File: config.mk
export PLATFORM = ihp-sg13g2
export DESIGN_NAME = tt_um_seven_segment_counter_mux
export DESIGN_NICKNAME = d
export VERILOG_FILES = /design/src/rtl/seven_seg_pkg.sv /design/src/rtl/seg7_decode.sv /design/src/rtl/tt_um_seven_segment_counter_mux.sv
export SDC_FILE = /design/constraint.sdc
export NUM_CORES = 1
export LEC_CHECK = 0
export BUFFER_PORTS_ARGS = -buffer_cell sg13g2_buf_2
export CAP_MARGIN = 15
export CORE_AREA = 20 20 135 138
export CTS_BUF_LIST = sg13g2_buf_4 sg13g2_buf_8
export CTS_CLUSTER_SIZE = 5
export DETAILED_ROUTE_END_ITERATION = 8
export DIE_AREA = 0 0 155 158
export PLACE_DENSITY = 0.72
export SYNTH_ARGS = -nofsm -noshare
export SYNTH_HDL_FRONTEND = slang
export SYNTH_SLANG_ARGS = --single-unit
File: constraint.sdc
create_clock -name clk -period 1.8 [get_ports clk]
set_clock_uncertainty 0.15 [all_clocks]
set_input_delay 0.09 -clock clk [delete_from_list [all_inputs] [get_ports clk]]
set_output_delay 0.09 -clock clk [all_outputs]
set_load 0.005 [all_outputs]
File: src/rtl/seven_seg_pkg.sv
// Shared types and constants for the seven-segment counter tile.
// Segment patterns are gfedcba, active-high.
package seven_seg_pkg;

    typedef logic [3:0] bcd_t;

    localparam logic [6:0] SEG_LUT [0:9] = '{
        7'h3F, 7'h06, 7'h5B, 7'h4F, 7'h66,
        7'h6D, 7'h7D, 7'h07, 7'h7F, 7'h6F
    };
    localparam logic [6:0] SEG_BLANK = 7'h00;

    localparam int UI_RUN   = 0;
    localparam int UI_DIR   = 1;
    localparam int UI_CLR   = 2;
    localparam int UI_FAST  = 3;
    localparam int UIO_WRAP = 7;

endpackage

File: src/rtl/seg7_decode.sv
// Combinational BCD to gfedcba decoder; codes above 9 blank the digit.
module seg7_decode
    import seven_seg_pkg::*;
(
    input  bcd_t       bcd,
    output logic [6:0] seg
);

    always_comb begin
        seg = SEG_BLANK;
        if (bcd <= 4'd9) seg = SEG_LUT[bcd];
    end

endmodule

File: src/rtl/tt_um_seven_segment_counter_mux.sv
// Multi-digit BCD up/down counter with tick prescaler and time-multiplexed
// seven-segment drive for a TT tile.
module tt_um_seven_segment_counter_mux
    import seven_seg_pkg::*;
#(
    parameter int TICK_DIV     = 10_000_000,
    parameter int NUM_DIGITS   = 4,
    parameter int MUX_DIV      = 1000,
    parameter bit COMMON_ANODE = 1'b0
) (
    input  logic       clk,
    input  logic       rst_n,
    input  logic       ena,
    input  logic [7:0] ui_in,
    output logic [7:0] uo_out,
    input  logic [7:0] uio_in,
    output logic [7:0] uio_out,
    output logic [7:0] uio_oe
);

    localparam int PW = $clog2(TICK_DIV);
    localparam int MW = (MUX_DIV > 1) ? $clog2(MUX_DIV) : 1;
    localparam int IW = (NUM_DIGITS > 1) ? $clog2(NUM_DIGITS) : 1;

    localparam logic [PW-1:0]         P_SLOW_LAST = PW'(TICK_DIV - 1);
    localparam logic [PW-1:0]         P_FAST_LAST = PW'(TICK_DIV / 10 - 1);
    localparam logic [MW-1:0]         M_LAST      = MW'(MUX_DIV - 1);
    localparam logic [IW-1:0]         I_LAST      = IW'(NUM_DIGITS - 1);
    localparam logic [NUM_DIGITS-1:0] EN_ONE      = 1;
    localparam logic [NUM_DIGITS-1:0] EN_MASK     = {NUM_DIGITS{COMMON_ANODE}};
    localparam logic [7:0]            UO_MASK     = {8{COMMON_ANODE}};

    logic run, dir, clr, fast;
    assign run  = ui_in[UI_RUN];
    assign dir  = ui_in[UI_DIR];
    assign clr  = ui_in[UI_CLR];
    assign fast = ui_in[UI_FAST];

    logic unused_inputs;
    assign unused_inputs = &{1'b0, ena, uio_in, ui_in[7:4]};

    // Prescaler: ">=" rather than "==" so enabling fast mid-period ticks next cycle.
    logic [PW-1:0] presc;
    logic [PW-1:0] period_last;
    logic          tick;

    assign period_last = fast ? P_FAST_LAST : P_SLOW_LAST;
    assign tick        = run & ~clr & (presc >= period_last);

    always_ff @(posedge clk or negedge rst_n) begin
        if (!rst_n) begin
            presc <= '0;
        end else if (clr || tick) begin
            presc <= '0;
        end else if (run) begin
            presc <= presc + 1'b1;
        end
    end

    // BCD chain: carry[k] means digit k steps this cycle in the direction of dir.
    logic [NUM_DIGITS:0]     carry;
    logic [4*NUM_DIGITS-1:0] digits_flat;

    assign carry[0] = tick;

    for (genvar k = 0; k < NUM_DIGITS; k++) begin : g_digit
        bcd_t digit_q;
        bcd_t digit_nxt;
        logic at_limit;

        assign at_limit     = dir ? (digit_q == 4'd0) : (digit_q == 4'd9);
        assign carry[k+1]   = carry[k] & at_limit;
        assign digits_flat[4*k +: 4] = digit_q;

        always_comb begin
            digit_nxt = digit_q;
            if (carry[k]) begin
                if (at_limit)  digit_nxt = dir ? 4'd9 : 4'd0;
                else if (dir)  digit_nxt = digit_q - 4'd1;
                else           digit_nxt = digit_q + 4'd1;
            end
        end

        always_ff @(posedge clk or negedge rst_n) begin
            if (!rst_n)   digit_q <= '0;
            else if (clr) digit_q <= '0;
            else          digit_q <= digit_nxt;
        end
    end

    logic [MW-1:0] mux_t;
    logic [IW-1:0] idx;

    always_ff @(posedge clk or negedge rst_n) begin
        if (!rst_n) begin
            mux_t <= '0;
            idx   <= '0;
        end else if (mux_t == M_LAST) begin
            mux_t <= '0;
            idx   <= (idx == I_LAST) ? '0 : idx + 1'b1;
        end else begin
            mux_t <= mux_t + 1'b1;
        end
    end

    bcd_t       digit_sel;
    logic [6:0] seg_sel;

    assign digit_sel = digits_flat[4*int'(idx) +: 4];

    seg7_decode u_decode (
        .bcd (digit_sel),
        .seg (seg_sel)
    );

    // Output register holds the active-high form; polarity is a constant XOR after it.
    logic [6:0]            seg_q;
    logic                  dp_q;
    logic [NUM_DIGITS-1:0] en_q;
    logic                  wrap_q;

    always_ff @(posedge clk or negedge rst_n) begin
        if (!rst_n) begin
            seg_q  <= '0;
            dp_q   <= 1'b0;
            en_q   <= '0;
            wrap_q <= 1'b0;
        end else begin
            seg_q  <= seg_sel;
            dp_q   <= (idx == '0) & ~run;
            en_q   <= EN_ONE << idx;
            wrap_q <= carry[NUM_DIGITS];
        end
    end

    assign uo_out = {dp_q, seg_q} ^ UO_MASK;

    always_comb begin
        uio_out                   = '0;
        uio_out[NUM_DIGITS-1:0]   = en_q ^ EN_MASK;
        uio_out[UIO_WRAP]         = wrap_q;
    end

    always_comb begin
        uio_oe                    = '0;
        uio_oe[NUM_DIGITS-1:0]    = '1;
        uio_oe[UIO_WRAP]          = 1'b1;
    end

endmodule
File: ihp-sg13g2_excerpts/config.mk
# From ihp-sg13g2/config.mk (excerpt)
# The design's config.mk overrides what is set with ?=.
export DONT_USE_CELLS += \
sg13g2_lgcp_1 \
sg13g2_sighold \
sg13g2_slgcp_1 \
sg13g2_dfrbp_2
export IO_PLACER_V ?= Metal2
export IO_PLACER_H ?= Metal3
export CORE_MARGIN ?= 17.5
export PLACE_DENSITY ?= 0.65
export MIN_ROUTING_LAYER    ?= Metal2
export MAX_ROUTING_LAYER    ?= Metal5
File: ihp-sg13g2_excerpts/tech.lef
# From ihp-sg13g2/lef/sg13g2_tech.lef (excerpt)
LAYER Metal1
  TYPE ROUTING ;
  DIRECTION HORIZONTAL ;
  PITCH 0.42 ;
  WIDTH 0.16 ;
END Metal1
LAYER Metal2
  TYPE ROUTING ;
  DIRECTION VERTICAL ;
  PITCH 0.48 ;
  WIDTH 0.20 ;
END Metal2
LAYER Metal3
  TYPE ROUTING ;
  DIRECTION HORIZONTAL ;
  PITCH 0.42 ;
  WIDTH 0.20 ;
END Metal3
LAYER Metal4
  TYPE ROUTING ;
  DIRECTION VERTICAL ;
  PITCH 0.48 ;
  WIDTH 0.20 ;
END Metal4
LAYER Metal5
  TYPE ROUTING ;
  DIRECTION HORIZONTAL ;
  PITCH 0.42 ;
  WIDTH 0.20 ;
END Metal5
# From ihp-sg13g2/lef/sg13g2_stdcell.lef (excerpt)
SITE CoreSite
  CLASS CORE ;
  SIZE 0.48 BY 3.78 ;
END CoreSite
File: ihp-sg13g2_excerpts/setRC.tcl
# From ihp-sg13g2/setRC.tcl (excerpt)
# kohm/um and pF/um, for estimates until the routed wires are extracted.
set_layer_rc -layer Metal2 -resistance 2.53519E-03 -capacitance 1.69121E-04
set_layer_rc -layer Metal3 -resistance 1.54329E-03 -capacitance 1.82832E-04
set_layer_rc -layer Metal4 -resistance 6.31424E-04 -capacitance 1.66454E-04
set_layer_rc -layer Metal5 -resistance 6.84051E-04 -capacitance 8.57431E-05
set_wire_rc -signal -resistance 2.07259E-03 -capacitance 1.73072E-04
set_wire_rc -clock -resistance 2.48603E-03 -capacitance 1.44812E-04
File: ihp-sg13g2_excerpts/cells.lib
/* Parts of the Liberty data used for synthesis and timing (excerpt, values as in the source). It
   holds, for a selection of cell families, the type with the most instances after synthesis of the
   first run. Some cells of the worst setup path after layout of the first run are included. Delay
   tables are given for some arcs of that path. Further tables are examples, with their first few
   index points only. Everything else is left out. */
/* ihp-sg13g2/lib/sg13g2_stdcell_typ_1p20V_25C.lib */
library (sg13g2_stdcell_typ_1p20V_25C) {
  delay_model : table_lookup;
  capacitive_load_unit (1,pf);
  leakage_power_unit : "1pW";
  time_unit : "1ns";
  voltage_unit : "1V";
  nom_temperature : 25;
  nom_voltage : 1.2;
  operating_conditions (sg13g2_stdcell_typ_1p20V_25C) {
    process : 1;
    temperature : 25;
    voltage : 1.2;
  }
  power_lut_template (POWER_7x7ds1) {
    variable_1 : input_transition_time;
    variable_2 : total_output_net_capacitance;
  }
  lu_table_template (TIMING_DELAY_7x7ds1) {
    variable_1 : input_net_transition;
    variable_2 : total_output_net_capacitance;
  }
  power_lut_template (passive_POWER_7x1ds1) {
    variable_1 : input_transition_time;
  }
  cell (sg13g2_a21oi_2) {
    area : 14.5152;
    pin (Y) {
      direction : "output";
      function : "!((A1*A2)+B1)";
      max_capacitance : 0.6;
      timing () {
        related_pin : "A1";
        timing_sense : negative_unate;
        timing_type : combinational;
        cell_rise (TIMING_DELAY_7x7ds1) {
          index_1 ("0.0186, 0.0966, 0.174, 0.3294, 0.6408, 1.263, 2.5074");
          index_2 ("0.001, 0.0468, 0.078, 0.1296, 0.216, 0.36, 0.6");
          values ( \
            "0.0426892, 0.17852, 0.269002, 0.418546, 0.668609, 1.08553, 1.78121", \
            "0.0672979, 0.210893, 0.301835, 0.45173, 0.702437, 1.11971, 1.81559", \
            "0.0802396, 0.238021, 0.330107, 0.480263, 0.7311, 1.14825, 1.84389", \
            "0.0951889, 0.285704, 0.384, 0.537452, 0.789222, 1.20678, 1.90207", \
            "0.110399, 0.361723, 0.476112, 0.64425, 0.905577, 1.32634, 2.02224", \
            "0.124845, 0.46811, 0.612654, 0.813549, 1.10723, 1.55231, 2.25791", \
            "0.1438, 0.608124, 0.804323, 1.06648, 1.4228, 1.93615, 2.69882" \
          );
        }
      }
    }
    pin (A1) {
      direction : "input";
      capacitance : 0.00581304;
    }
    pin (A2) {
      direction : "input";
      capacitance : 0.00608028;
    }
    pin (B1) {
      direction : "input";
      capacitance : 0.00564011;
    }
  }
  cell (sg13g2_buf_1) {
    area : 7.2576;
    cell_leakage_power : 110.317;
    pin (X) {
      direction : "output";
      function : "A";
      max_capacitance : 0.3;
    }
    pin (A) {
      direction : "input";
      capacitance : 0.00226339;
    }
  }
  cell (sg13g2_dfrbpq_1) {
    area : 48.9888;
    cell_leakage_power : 510.516;
    pin (Q) {
      direction : "output";
      function : "IQ";
      max_capacitance : 0.3;
    }
    pin (CLK) {
      direction : "input";
      capacitance : 0.00276968;
      internal_power () {
        rise_power (passive_POWER_7x1ds1) {
          index_1 ("0.0186, 0.0966, 0.174");
          values ( \
            "0.0110468, 0.0106605, 0.0106869" \
          );
        }
      }
    }
    pin (D) {
      direction : "input";
      capacitance : 0.00141962;
    }
    pin (RESET_B) {
      direction : "input";
      capacitance : 0.00508666;
    }
    ff (IQ,IQN) {
      clear : "RESET_B'";
      clocked_on : "CLK";
      next_state : "D";
    }
  }
  cell (sg13g2_dlygate4sd3_1) {
    area : 16.3296;
    pin (X) {
      direction : "output";
      function : "A";
      max_capacitance : 0.3;
      timing () {
        related_pin : "A";
        timing_sense : positive_unate;
        timing_type : combinational;
        cell_fall (TIMING_DELAY_7x7ds1) {
          index_1 ("0.0186, 0.0966, 0.174, 0.3294, 0.6408, 1.263, 2.5074");
          index_2 ("0.001, 0.0234, 0.039, 0.0648, 0.108, 0.18, 0.3");
          values ( \
            "0.35893, 0.437052, 0.476526, 0.536837, 0.634141, 0.794506, 1.061", \
            "0.402075, 0.480173, 0.51913, 0.579847, 0.677245, 0.837373, 1.10383", \
            "0.438218, 0.516379, 0.555918, 0.616099, 0.71346, 0.873871, 1.14025", \
            "0.499116, 0.577275, 0.61644, 0.677031, 0.774362, 0.93469, 1.20117", \
            "0.593103, 0.671387, 0.710501, 0.770994, 0.868489, 1.02876, 1.29527", \
            "0.727564, 0.805561, 0.84478, 0.905353, 1.00285, 1.16316, 1.42966", \
            "0.90967, 0.988401, 1.02775, 1.08858, 1.18601, 1.34632, 1.61288" \
          );
        }
      }
    }
    pin (A) {
      direction : "input";
      capacitance : 0.00150175;
    }
  }
  cell (sg13g2_nand2_1) {
    area : 7.2576;
    cell_leakage_power : 81.2456;
    pin (Y) {
      direction : "output";
      function : "!(A*B)";
      max_capacitance : 0.3;
    }
    pin (A) {
      direction : "input";
      capacitance : 0.00288593;
    }
    pin (B) {
      direction : "input";
      capacitance : 0.00297812;
    }
  }
  cell (sg13g2_nor2_1) {
    area : 7.2576;
    cell_leakage_power : 82.9235;
    pin (Y) {
      direction : "output";
      function : "!(A+B)";
      max_capacitance : 0.3;
      internal_power () {
        related_pin : "B";
        rise_power (POWER_7x7ds1) {
          index_1 ("0.0186, 0.0966");
          index_2 ("0.001, 0.0234, 0.039");
          values ( \
            "0.00214703, 0.00254861, 0.00255102", \
            "0.00206685, 0.00230515, 0.00233929" \
          );
        }
      }
    }
    pin (A) {
      direction : "input";
      capacitance : 0.00304068;
    }
    pin (B) {
      direction : "input";
      capacitance : 0.00291906;
    }
  }
  cell (sg13g2_or4_1) {
    area : 14.5152;
    pin (X) {
      direction : "output";
      function : "(A+B+C+D)";
      max_capacitance : 0.3;
      timing () {
        related_pin : "D";
        timing_sense : positive_unate;
        timing_type : combinational;
        cell_fall (TIMING_DELAY_7x7ds1) {
          index_1 ("0.0186, 0.0966, 0.174, 0.3294, 0.6408, 1.263, 2.5074");
          index_2 ("0.001, 0.0234, 0.039, 0.0648, 0.108, 0.18, 0.3");
          values ( \
            "0.140717, 0.227439, 0.269335, 0.331066, 0.429531, 0.590212, 0.856676", \
            "0.166576, 0.253652, 0.295168, 0.357419, 0.455544, 0.61642, 0.883114", \
            "0.190548, 0.278023, 0.319844, 0.382225, 0.48088, 0.641735, 0.908405", \
            "0.228767, 0.317814, 0.359922, 0.422907, 0.522306, 0.683671, 0.950641", \
            "0.28448, 0.377771, 0.420189, 0.482628, 0.582711, 0.744735, 1.0125", \
            "0.356484, 0.462667, 0.506908, 0.571073, 0.669032, 0.830473, 1.09893", \
            "0.458188, 0.582065, 0.629707, 0.696459, 0.79715, 0.960207, 1.22607" \
          );
        }
      }
    }
    pin (A) {
      direction : "input";
      capacitance : 0.00258785;
    }
    pin (B) {
      direction : "input";
      capacitance : 0.00249715;
    }
    pin (C) {
      direction : "input";
      capacitance : 0.00246439;
    }
    pin (D) {
      direction : "input";
      capacitance : 0.00238229;
    }
  }
}
; ---- Word-level counts from Yosys, hierarchy flattened
; Memories as Yosys holds them, arrays and structs flattened.
; Cells that the tools add are included.
[totals]
register_bits = 65
latchBits = 0
mem_bits_rw = 0
mem_bits_ro = 112
in_bits = 19
output_inout_bits = 24
wordCells = 84
mem_count = 1
[memory_table]
columns = name, depth, width, rd, rd_clocked_by_memory_dff, wr, line_no
row1 = (no name shown), 16, 7, 1, 0, 0, seg7_decode.sv:11  ; if (bcd <= 4'd9) seg = SEG_LUT[bcd];
[classes]
n_addsub = 11
n_mul = 0
div = 0
order_cmp = 3
n_eq_ne = 6
shifts = 2
mux = 29
bitwise_logic = 10
reduce_logical = 11
[op_table]
columns = cell, count
row1 = $mux 24, 3
row2 = $mux 4, 17
row3 = $add 24x1->24 const B, 1
row4 = $ge 24x24->1, 1
row5 = $mux 7, 3
row6 = $add 4x1->4 const B, 4
row7 = $eq 4x4->1 const B, 4
row8 = $logic_not 4->1, 4
row9 = $shiftx 16x5->4, 1
row10 = $sub 4x1->4 const B, 4
row11 = $add 10x1->10 const B, 1
row12 = $eq 10x10->1 const B, 1
row13 = $mux 10, 1
row14 = $reduce_bool 2->1, 5
row15 = $and 1x1->1, 7
row16 = $ge 5x5->1 const B, 1
row17 = $not 4->5, 1
row18 = $le 4x4->1 const B, 1
row19 = $mux 1, 4
row20 = $shl 1x2->4 const A, 1
row21 = $add 2x1->2 const B, 1
row22 = $eq 2x2->1 const B, 1
row23 = $logic_not 2->1, 1
row24 = $mux 2, 1
row25 = other kinds (2), 3

; ---- Longest topological paths before layout
; Gate-level depths: netlist of the first run.
[depth]
depth_word = 8
depth_mapped = 10
mapped_depth_nobuf = 7

; ---- By module
; From an unflattened synthesis of the first run, not the netlist that was laid out.
[unflattened]
hier_cells = 425
area_unflattened_um2 = 6742.0
[modules_own_cells]
columns = module, instances, cells_per_inst, area_each_um2, seq_area_each_um2
row1 = tt_um_seven_segment_counter_mux, 1, 402, 6538.9, 3184.3
row2 = seg7_decode, 1, 23, 203.1, 0.0

; ---- Worst setup path before layout of the first run
; OpenSTA, ideal clock, no wires.
[synth_path]
path_kind = register -> register
from = register presc[3]
to = register g_digit[3].digit_q[2]
setup_ns = 0.122
arrival_ns = 1.255
required_ns = 1.528
slack_ns = 0.274
stages_incl_launch_ff = 9
path_buffers = 1
period_less_slack_ns = 1.526
cell_sequence = dfrbpq_1 -> and4_1 -> a221oi_1 -> or4_1 -> a21o_1 -> a21o_1 -> buf_4 -> nor3_2 -> mux2_1
[synth_between]
elab_chain_cells = 6
[synth_rtl]
columns = item, line_no
row1 = from (decl), tt_um_seven_segment_counter_mux.sv:43  ; logic [PW-1:0] presc;
row2 = from (signal assigned), tt_um_seven_segment_counter_mux.sv:56  ; presc <= presc + 1'b1;
row3 = $ge 24x24->1, tt_um_seven_segment_counter_mux.sv:48  ; assign tick = run & ~clr & (presc >= period_last);
row4 = $and 1x1->1, tt_um_seven_segment_counter_mux.sv:48
row5 = $and 1x1->1 (3 in series), tt_um_seven_segment_counter_mux.sv:72  ; assign carry[k+1] = carry[k] & at_limit;
row6 = $reduce_bool 2->1 (no line), n/a
row7 = to (signal assigned), tt_um_seven_segment_counter_mux.sv:87  ; else digit_q <= digit_nxt;
row8 = to (decl), tt_um_seven_segment_counter_mux.sv:67  ; bcd_t digit_q;
; No other way between the ends.
; A chain may end at the register's enable or synchronous reset.

; ---- Final worst setup path of the first run
[layout_path]
from = register presc[4]
to = register presc[0]
[layout_between]
elab_chain_cells = 4
elab_cells_between_ends = 5
cone_classes = order compare: 1 / mux: 1 / bitwise: 1 / reduce/logical: 2
[layout_rtl]
columns = item, line_no
row1 = $ge 24x24->1 *, tt_um_seven_segment_counter_mux.sv:48
row2 = $and 1x1->1 *, tt_um_seven_segment_counter_mux.sv:48
row3 = $logic_or 1x1->1 *, tt_um_seven_segment_counter_mux.sv:53  ; end else if (clr || tick) begin
row4 = $mux 24 or $reduce_bool 2->1 (tied branches), n/a
; Every way passes the cells marked *; elsewhere a longest branch is shown, timed or not.

; ---- Use of the excerpt's cells after synthesis of the first run
[synth_cells_by_type]
columns = cell_type, count, total_area_um2
row1 = dfrbpq_1, 65, 3184.3
row2 = nor2_1, 54, 391.9
row3 = buf_1, 41, 297.6
row4 = nand2_1, 33, 239.5
row5 = or4_1, 4, 58.1
row6 = a21oi_2, 2, 29.0
row7 = other types (32), 252, 2877.2
row8 = all cells, 451, 7077.6

; ---- Worst setup path after layout of the first run, arc by arc
; Loads are pin plus wire capacitance. Wire resistance can move a delay away from a plain table lookup.
[layout_launch]
path_kind = register -> register
launch_clock_arrival_ns = 0.3344
[layout_path_arcs]
columns = cell_type, pins, edge_in_out, input_wire_delay_ns, input_transition_ns, load_pF, arc_delay_ns
row1 = dfrbpq_1, CLK to Q, rise to rise, 0.0000, 0.0330, 0.0197, 0.2176
row2 = and4_1, C to X, rise to rise, 0.0002, 0.0873, 0.0178, 0.2230
row3 = a221oi_1, B1 to Y, rise to fall, 0.0003, 0.0951, 0.0038, 0.0896
row4 = or4_1, D to X, fall to fall, 0.0000, 0.0744, 0.0134, 0.2071
row5 = a21oi_2, A1 to Y, fall to rise, 0.0002, 0.0748, 0.0160, 0.1068
row6 = nor2_2, B to Y, rise to fall, 0.0002, 0.0941, 0.0222, 0.0830
row7 = nand3b_1, C to Y, fall to rise, 0.0004, 0.0956, 0.0044, 0.0736
row8 = a21oi_1, A2 to Y, rise to fall, 0.0000, 0.0527, 0.0027, 0.0636
row9 = dlygate4sd3_1, A to X, fall to fall, 0.0000, 0.0415, 0.0028, 0.3779
[layout_path_end]
arrival_ns = 1.7780
required_ns = 1.8705
slack_ns = 0.0926

==> results.json, run 1 <==
{
  "fin_crit_sh_pct": 94.9,
  "ys_top_cells_by_area": "dfrbpq_1, nor2_1, buf_1, xnor2_1, a21oi_1",
  "design.die.area_um2": 24500,
  "synthMuxAreaShare_pct": 4.46,
  "cts_buffers": 17,
  "vias_per_cell": 6.24,
  "relSlewSlack_pct": 84.6,
  "wire_per_inst_um": 22.6,
  "clockBufferDepth": 2,
  "dr.max_layer_used": "Metal4",
  "timing.fmax_mhz": 586,
  "period_needed_ns": 1.71,
  "p_per_area_nw_per_um2": 410,
  "worstPathArrival_ns": 1.78,
  "min_path_type": "primary input to flip-flop",
  "cts_tree": "built",
  "synth.avg_cell_area_um2": 15.7,
  "dr.pass1.iters": 4,
  "drv_slew": 0,
  "vias": 3139,
  "antenna_found_initial": 0,
  "syn_area_um2": 7080,
  "clock_latency_ns": 0.34,
  "port_buffers": 18,
  "ir_drop_mv": 7.68,
  "end_kind": "flip-flop",
  "ios": 43,
  "critPathKind": "flip-flop to flip-flop",
  "cp_top_family": "simple AND/OR/NAND/NOR gates",
  "finalPower_mw": 3.16,
  "status": "complete, but fails checks",
  "rr_worst_depth": 8,
  "metal2_length_um": 6340,
  "postRouteAntennaNets": 0,
  "clk_pin_slew_ns": 0.03,
  "die_w_um": 155,
  "cts_root_buffer": "buf_4",
  "critPathMaxFanout": 5,
  "core_um2": 13000,
  "critPathMaxStageDelay_ns": 0.38,
  "wl_metal3_um": 4750,
  "clock_sinks": 65,
  "overflow": 0,
  "cts_htree_levels": 4,
  "yosys_warnings": 1,
  "die_h_um": 158,
  "crit_slowest_cell": "dlygate4sd3_1",
  "worst-path-buf-inv": 1,
  "synth_cells": 451,
  "required_ns": 1.87,
  "ys_seq_elements": 65,
  "synth-simple-area-share_pct": 26.0,
  "tap_cells": 0,
  "finalSetupViolCount": 0,
  "crit_path_end": "presc[0]",
  "synth_top_area_cell": "dfrbpq_1",
  "gp_congestion": 0.492,
  "utilization_pct": 59.3,
  "drv_fanout": 1,
  "p_leak_nw": 371,
  "cp_num_cells": 8,
  "cp-start-kind": "flip-flop",
  "drive_above_1_share_pct": 10.3,
  "ys_types": 38,
  "ys_seq_area_share_pct": 45.0,
  "drt-initial-drc-count": 160,
  "hold_viol_final": 0,
  "grt_pass1_vias": 3036,
  "rrSetupSlack_ns": 0.09,
  "worst_pin_slew_ns": 0.386,
  "worstReg2RegEnd": "presc[0]",
  "track_usage_pct": 6.62,
  "post-route-drc-count": 0,
  "final_cell_mix": "dfrbpq_1, nor2_1, buf_1",
  "netlist.area_leader.share_pct": 45.0,
  "fin_nets": 509,
  "num_rows": 30,
  "synth_compound_area_share_pct": 10.4,
  "setup_tns_ns": 0,
  "diodes": 0,
  "synth_comb_area_leader": "simple AND/OR/NAND/NOR gates",
  "start_util_pct": 54.4,
  "syn_to_final_growth_pct": 8.95,
  "crit_chain": "and4_1 -> a221oi_1 -> or4_1 -> a21oi_2 -> nor2_2 -> nand3b_1 -> a21oi_1 -> dlygate4sd3_1",
  "grt_max_degree": 17,
  "dpl.hpwl_um": 8330,
  "grt_first_pass_wirelength_um": 18500,
  "wl_metal4_um": 273,
  "critical_path.startpoint": "presc[4]",
  "final_common_cell": "dfrbpq_1",
  "wl_um": 11400,
  "synth_xor_area_share_pct": 6.77,
  "violations": "fanout limit",
  "reg2reg_from": "presc[4]",
  "cap_violations": 0
}
## power by group
| group | internal (mW) | switching (mW) |
|---|---|---|
| Combinational | 0.0308 | 0.0653 |
| Clock | 0.695 | 0.443 |
| Sequential | 1.93 | 0.00261 |
## stage by stage
step	setup slack (ns)	area [µm²]	instances	hold WS (ns)
after global routing	-0.0108	7710	503	0.0408
after floorplan	0.274	7140	460	0.0370
after global placement	0.142	7140	463	0.116
final	0.0926	7710	503	0.0214
after CTS	0.0316	7660	498	0.00134
after detailed placement	0.0997	7140	463	0.126
## tightest hold or removal path, delay by kind of cell
family / cells / cell delay, ns
simple gates: 3 / 0.20
compound gates: 2 / 0.09
buf+inv: 1 / 0.08
## how the worst min path moves through the flow
stage | depth (start not counted) | slack (ns) | from | endpoint
2_1_floorplan | 0 | 0.04 | rst_n | dp_q
3_3_place_gp | 1 | 0.12 | mux_t[0] | mux_t[0]
3_5_place_dp | 1 | 0.13 | mux_t[1] | mux_t[1]
4_1_cts | 6 | 0.001 | ui_in[1] | g_digit[0].digit_q[3]
5_1_grt | 6 | 0.04 | ui_in[1] | g_digit[0].digit_q[3]
6_report | 6 | 0.02 | ui_in[1] | g_digit[0].digit_q[3]
## timing repair
| action | 4_1_cts | 5_1_grt |
|---|---|---|
| setup buffers | 0 | 5 |
| endpoints found under the hold margin | 10 | 0 |
| endpoints found under the setup margin | 0 | 1 |
| gates resized for setup | 0 | 3 |
| hold buffers | 3 | 0 |
## layout make-up
cell class / instances / area, µm²
Clock buffer: 17 / 392
Clock inverter: 15 / 81.6
Fill cell: 677 / 5300
Inverter: 9 / 49.0
Multi-Input combinational cell: 320 / 3380
Sequential cell: 65 / 3190
Tie cell: 11 / 79.8
Timing Repair Buffer: 66 / 543
## sequential cells by signal (all words and copies together) (netlist names)
| register | cells |
|---|---|
| idx | 2 |
| wrap_q | 1 |
| seg_q | 7 |
| presc | 24 |
| g_digit.digit_q | 16 |
| mux_t | 10 |
| dp_q | 1 |
| en_q | 4 |
## cells in the mapped netlist (all sizes together)
library cell,instances
a21o,5
a21oi,29
a221oi,6
a22oi,11
and2,13
and3,3
and4,1
buf,55
dfrbpq,65
inv,9
mux2,9
mux4,4
nand2,33
nand2b,10
nand3,10
nand3b,4
nand4,8
nor2,56
nor2b,20
nor3,23
nor4,10
o21ai,21
or2,1
or3,6
or4,4
tiehi,1
tielo,1
xnor2,17
xor2,16
## logic make-up (layout without fill, tap and decap cells)
logic type      Yosys count  count (layout)
compound gates           72              72
buf+inv                  64             107
xor+xnor                 33              33
mux                      13              13
flops                    65              65
other cells               2              11
simple gates            202             202
## metal layers
layer	GRT usage (%)	vias to the layer above
Metal5	0	-
Metal3	9.69	53
Metal1	-	1658
Metal2	17.8	1428
Metal4	0.174	0
(Power assumes the default switching activity.)
==> run 2, diff against run 1 <==
CORE_AREA = 20 20 134 137   (was 20 20 135 138)
DIE_AREA = 0 0 154 157   (was 0 0 155 158)
MAX_ROUTING_LAYER = Metal4   (was unset)
PLACE_DENSITY = 0.74   (was 0.72)
clock period = 2 ns   (was 1.8 ns; I/O delays follow)
==> run 2 against run 1 <==
Against the previous run:
- the flow still finishes with violations (fanout limit)
- wire length is 2.0% lower
- design area is 0.96% lower
- setup slack gained 0.18 ns
- clock-buffer cell count unchanged
- critical endpoint is now presc[10]
==> results.json, run 2 (same netlist as run 1, synthesis figures left out) <==
{
  "status": "complete, but fails checks",
  "violations": "fanout limit",
  "dpl.hpwl_um": 8270,
  "final_common_cell": "dfrbpq_1",
  "wl_metal4_um": 394,
  "antenna_found_initial": 0,
  "port_buffers": 18,
  "cts_htree_levels": 4,
  "end_kind": "flip-flop",
  "fin_nets": 501,
  "diodes": 0,
  "ios": 43,
  "vias_per_cell": 6.19,
  "critPathKind": "flip-flop to flip-flop",
  "period_needed_ns": 1.73,
  "fin_crit_sh_pct": 86.3,
  "drv_fanout": 1,
  "grt_pass1_vias": 3162,
  "grt_setup_unrepaired": "false",
  "ir_drop_mv": 9.48,
  "grt_first_pass_wirelength_um": 18800,
  "vias": 3062,
  "cts_buffers": 17,
  "gp_congestion": 0.590,
  "hold_viol_final": 0,
  "p_leak_nw": 362,
  "wire_per_inst_um": 22.5,
  "finalPower_mw": 2.83,
  "cts_tree": "built",
  "drt-initial-drc-count": 147,
  "critPathMaxFanout": 8,
  "drive_above_1_share_pct": 9.49,
  "finalSetupViolCount": 0,
  "worstPathArrival_ns": 1.78,
  "clk_pin_slew_ns": 0.03,
  "wl_metal3_um": 4500,
  "top_register": "presc",
  "fillers": 709,
  "postRouteAntennaNets": 0,
  "cts_root_buffer": "buf_4",
  "dr.pass1.iters": 4,
  "wl_um": 11100,
  "design.die.area_um2": 24200,
  "p_per_area_nw_per_um2": 371,
  "die_h_um": 157,
  "overflow": 0,
  "timing.fmax_mhz": 579,
  "cp-start-kind": "flip-flop",
  "num_rows": 30,
  "tap_cells": 0,
  "start_util_pct": 54.9,
  "utilization_pct": 59.2,
  "clockBufferDepth": 2,
  "detailedPlace.worstSlack_ns": 0.269,
  "grt_max_degree": 17,
  "relSlewSlack_pct": 86.7,
  "drv_slew": 0,
  "post-route-drc-count": 0,
  "die_w_um": 154,
  "min_path_type": "primary input to flip-flop",
  "fin_ws_ns": 0.273,
  "reg_top3": "presc (24), g_digit.digit_q (16), mux_t (10)",
  "setup_tns_ns": 0,
  "largest_reg_flops": 24,
  "track_usage_pct": 9.26,
  "required_ns": 2.05,
  "post_cts_resized": 0,
  "clock_sinks": 65,
  "syn_to_final_growth_pct": 7.90,
  "metal2_length_um": 6240,
  "clock_latency_ns": 0.33,
  "whs_ns": 0.0366,
  "worst_pin_slew_ns": 0.334,
  "final_cell_mix": "dfrbpq_1, nor2_1, buf_1",
  "ff_latch_area_um2": 3180,
  "multi_input_area_um2": 3370,
  "core_um2": 12900,
  "cap_violations": 0
}
-- run 2: cell types whose count changed in the layout (fill, tap and decap cells not counted), sizes merged --
cell	delta
buf	-8
-- run 2: critical path: stages (launching register included) --
cell	delay, ns
dfrbpq_1	0.23
nand4_1	0.24
nor4_1	0.26
nor3_2	0.08
a21oi_2	0.11
nor2_2	0.10
nand2b_1	0.15
buf_1	0.20
nor2_1	0.08
-- run 2: metrics by stage --
step                      area [µm²]  std cells
after floorplan                 7140        460
final                           7640        495
after CTS                       7640        495
after global routing            7640        495
after global placement          7110        460
after detailed placement        7110        460
-- run 2: layer usage --
metal,GRT usage (%),share of wire [%],vias to the layer above
Metal1,-,-,1648
Metal2,18.0,56,1340
Metal3,9.49,40,74
Metal4,0.175,3.5,0
Metal5,-,0,-
-- run 2: cell type report --
cell class | count | area share [%]
clock buffer | 17 | 5.13
clock inverter | 15 | 1.07
inverter | 9 | 0.641
multi-input combinational | 320 | 44.1
sequential | 65 | 41.7
tie | 11 | 1.05
timing repair buffer | 58 | 6.30
-- run 2: timing repair --
item | in CTS | in global routing
setup buffers | 0 | 0
endpoints found under the hold margin | 15 | 0
hold buffers | 3 | 0
setup endpoints to repair | 0 | 0
-- run 2: report_power, final --
part	switching [mW]	internal (mW)	total (mW)
combinational	0.0569	0.0269	0.0839
clock	0.387	0.624	1.01
sequential	0.00245	1.73	1.74
-- run 2: final timing paths --
path	slack (ns)	from	to	cells past startpoint
worst max-delay path	0.27	presc[3]	presc[10]	8
worst min-delay path	0.04	ui_in[1]	g_digit[2].digit_q[3]	6
worst max register to register	0.27	presc[3]	presc[10]	8
worst min register to register	0.14	mux_t[0]	mux_t[0]	1
max in group asynchronous	0.89	rst_n	seg_q[5]	5
min in group asynchronous	0.22	rst_n	presc[16]	2
==> run 3, diff against run 2 <==
CORE_AREA = 20 20 106 173   (was 20 20 134 137)
DIE_AREA = 0 0 126 193   (was 0 0 154 157)
==> run 3 against run 2 <==
Against the previous run:
- the run still ends with fanout limit unresolved
- largest cell class unchanged
- total power is 0.81% higher
- critical endpoint is now g_digit[3].digit_q[2]
- cell count is 0.40% lower
- die area grew 0.58%
==> results.json, run 3 (same netlist as run 1, synthesis figures left out) <==
{
  "status": "complete, but fails checks",
  "violations": "fanout limit",
  "hold_depth": 6,
  "grt_setup_unrepaired": "false",
  "drive_above_1_share_pct": 9.53,
  "min_path_type": "primary input to flip-flop",
  "min_to": "g_digit[0].digit_q[3]",
  "fillers": 665,
  "sw_frac_of_total_pct": 15.8,
  "top_register": "presc",
  "p_switching_mw": 0.452,
  "p_leak_nw": 346,
  "rr_worst_depth": 7,
  "multi_input_area_um2": 3370,
  "vias_per_cell": 6.47,
  "ff_latch_area_um2": 3180,
  "grt_max_degree": 17,
  "drv_slew": 0,
  "diodes": 0,
  "worstPathArrival_ns": 1.71,
  "cap_violations": 0,
  "clock_latency_ns": 0.23,
  "start_util_pct": 56.2,
  "drt-initial-drc-count": 197,
  "rrSetupSlack_ns": 0.26,
  "largest_reg_flops": 24,
  "overflow": 0,
  "grt_first_pass_wirelength_um": 18600,
  "finalSetupViolCount": 0,
  "grt_pass1_vias": 2926,
  "design.die.area_um2": 24300,
  "final_common_cell": "dfrbpq_1",
  "worstReg2RegEnd": "g_digit[3].digit_q[2]",
  "required_ns": 1.96,
  "clockBufferDepth": 2,
  "seqPwrFrac_pct": 60.9,
  "power_frac_comb_pct": 2.9,
  "tap_cells": 0,
  "clock_sinks": 65,
  "fin_crit_sh_pct": 87.2,
  "intPower_mw": 2.40,
  "cts_htree_levels": 4,
  "cts_buffers": 17,
  "dpl.hpwl_um": 8500,
  "pwr-share-clk_pct": 36.2,
  "end_kind": "flip-flop",
  "cp-start-kind": "flip-flop",
  "worst_pin_slew_ns": 0.361,
  "ir_drop_mv": 3.77,
  "cts_root_buffer": "buf_8",
  "whs_ns": 0.125,
  "timing.fmax_mhz": 573,
  "syn_to_final_growth_pct": 7.82,
  "track_usage_pct": 9.46,
  "num_rows": 39,
  "reg2reg_from": "presc[4]",
  "min_from": "ui_in[1]",
  "dr.pass1.iters": 4,
  "final_cell_mix": "dfrbpq_1, nor2_1, buf_1",
  "drv_fanout": 1,
  "clk_pin_slew_ns": 0.03,
  "critPathMaxFanout": 8,
  "antenna_found_initial": 0,
  "port_buffers": 18,
  "vias": 3192,
  "place_area_um2": 7100,
  "gp_congestion": 0.626,
  "fin_nets": 499,
  "post_cts_resized": 0,
  "hold_viol_final": 0,
  "relSlewSlack_pct": 85.6,
  "cts_tree": "built",
  "p_per_area_nw_per_um2": 374,
  "die_w_um": 126,
  "finalPower_mw": 2.85,
  "wl_um": 11300,
  "setup_tns_ns": 0,
  "period_needed_ns": 1.74,
  "wire_per_inst_um": 22.9,
  "reg_top3": "presc (24), g_digit.digit_q (16), mux_t (10)",
  "ios": 43,
  "design_area_um2": 7630,
  "post-route-drc-count": 0,
  "postRouteAntennaNets": 0,
  "core_um2": 12600,
  "critPathKind": "flip-flop to flip-flop",
  "die_h_um": 193
}
==> run 3: cell types whose count changed in the layout (fill, tap and decap cells not counted), sizes merged <==
cell | previous run | this run
buf | 72 | 70
==> run 3: how the worst max path moves through the flow <==
stage / start / end / slack [ns] / cells after the start
2_1_floorplan: presc[3] / g_digit[3].digit_q[2] / 0.47 / 8
3_5_place_dp: presc[6] / presc[0] / 0.27 / 9
5_1_grt: presc[6] / presc[0] / 0.09 / 9
6_report: presc[4] / g_digit[3].digit_q[2] / 0.26 / 7
4_1_cts: presc[6] / presc[0] / 0.24 / 9
3_3_place_gp: presc[3] / g_digit[3].digit_q[2] / 0.30 / 7
==> run 3: what timing repair did <==
action,4_1_cts,5_1_grt
setup buffers,0,0
hold buffers,3,0
endpoints found under the hold margin,9,0
==> run 3: power groups by stage <==
stage          Combinational (mW)  Clock, mW  Sequential, mW
2_1_floorplan              0.0482          0            1.75
3_3_place_gp               0.0771          0            1.75
3_5_place_dp               0.0790          0            1.75
4_1_cts                    0.0830       1.05            1.74
5_1_grt                    0.0943       1.11            1.74
6_report                   0.0834       1.03            1.74
==> run 3: layout make-up <==
cell class,count,share of cell area [%]
clock inverter,15,1.07
tie,11,1.05
timing repair buffer,56,6.11
clock buffer,17,5.25
sequential,65,41.7
multi-input combinational,320,44.2
inverter,9,0.642
==> run 3: metal layers <==
metal	routed length [µm]	GRT usage (%)	vias to the layer above
Metal3	3920	8.44	101
Metal5	0	-	-
Metal4	488	0	0
Metal2	6900	20.3	1452
Metal1	-	-	1639
==> run 3: per-stage QoR <==
step	cells	util (%)	setup slack [ns]
floorplan	460	-	0.474
finish	493	60.6	0.256
global placement	458	56.4	0.298
detailed placement	458	56.4	0.269
global route	493	60.6	0.0880
CTS	493	60.6	0.242
==> run 3: critical path, stage by stage, from the launching register on <==
cell and delay (ns):
dfrbpq_1 0.22, nand4_1 0.28, nor4_1 0.24, nor3_2 0.08, a21o_1 0.15, a21o_1 0.21
nor3_2 0.12, mux2_1 0.18
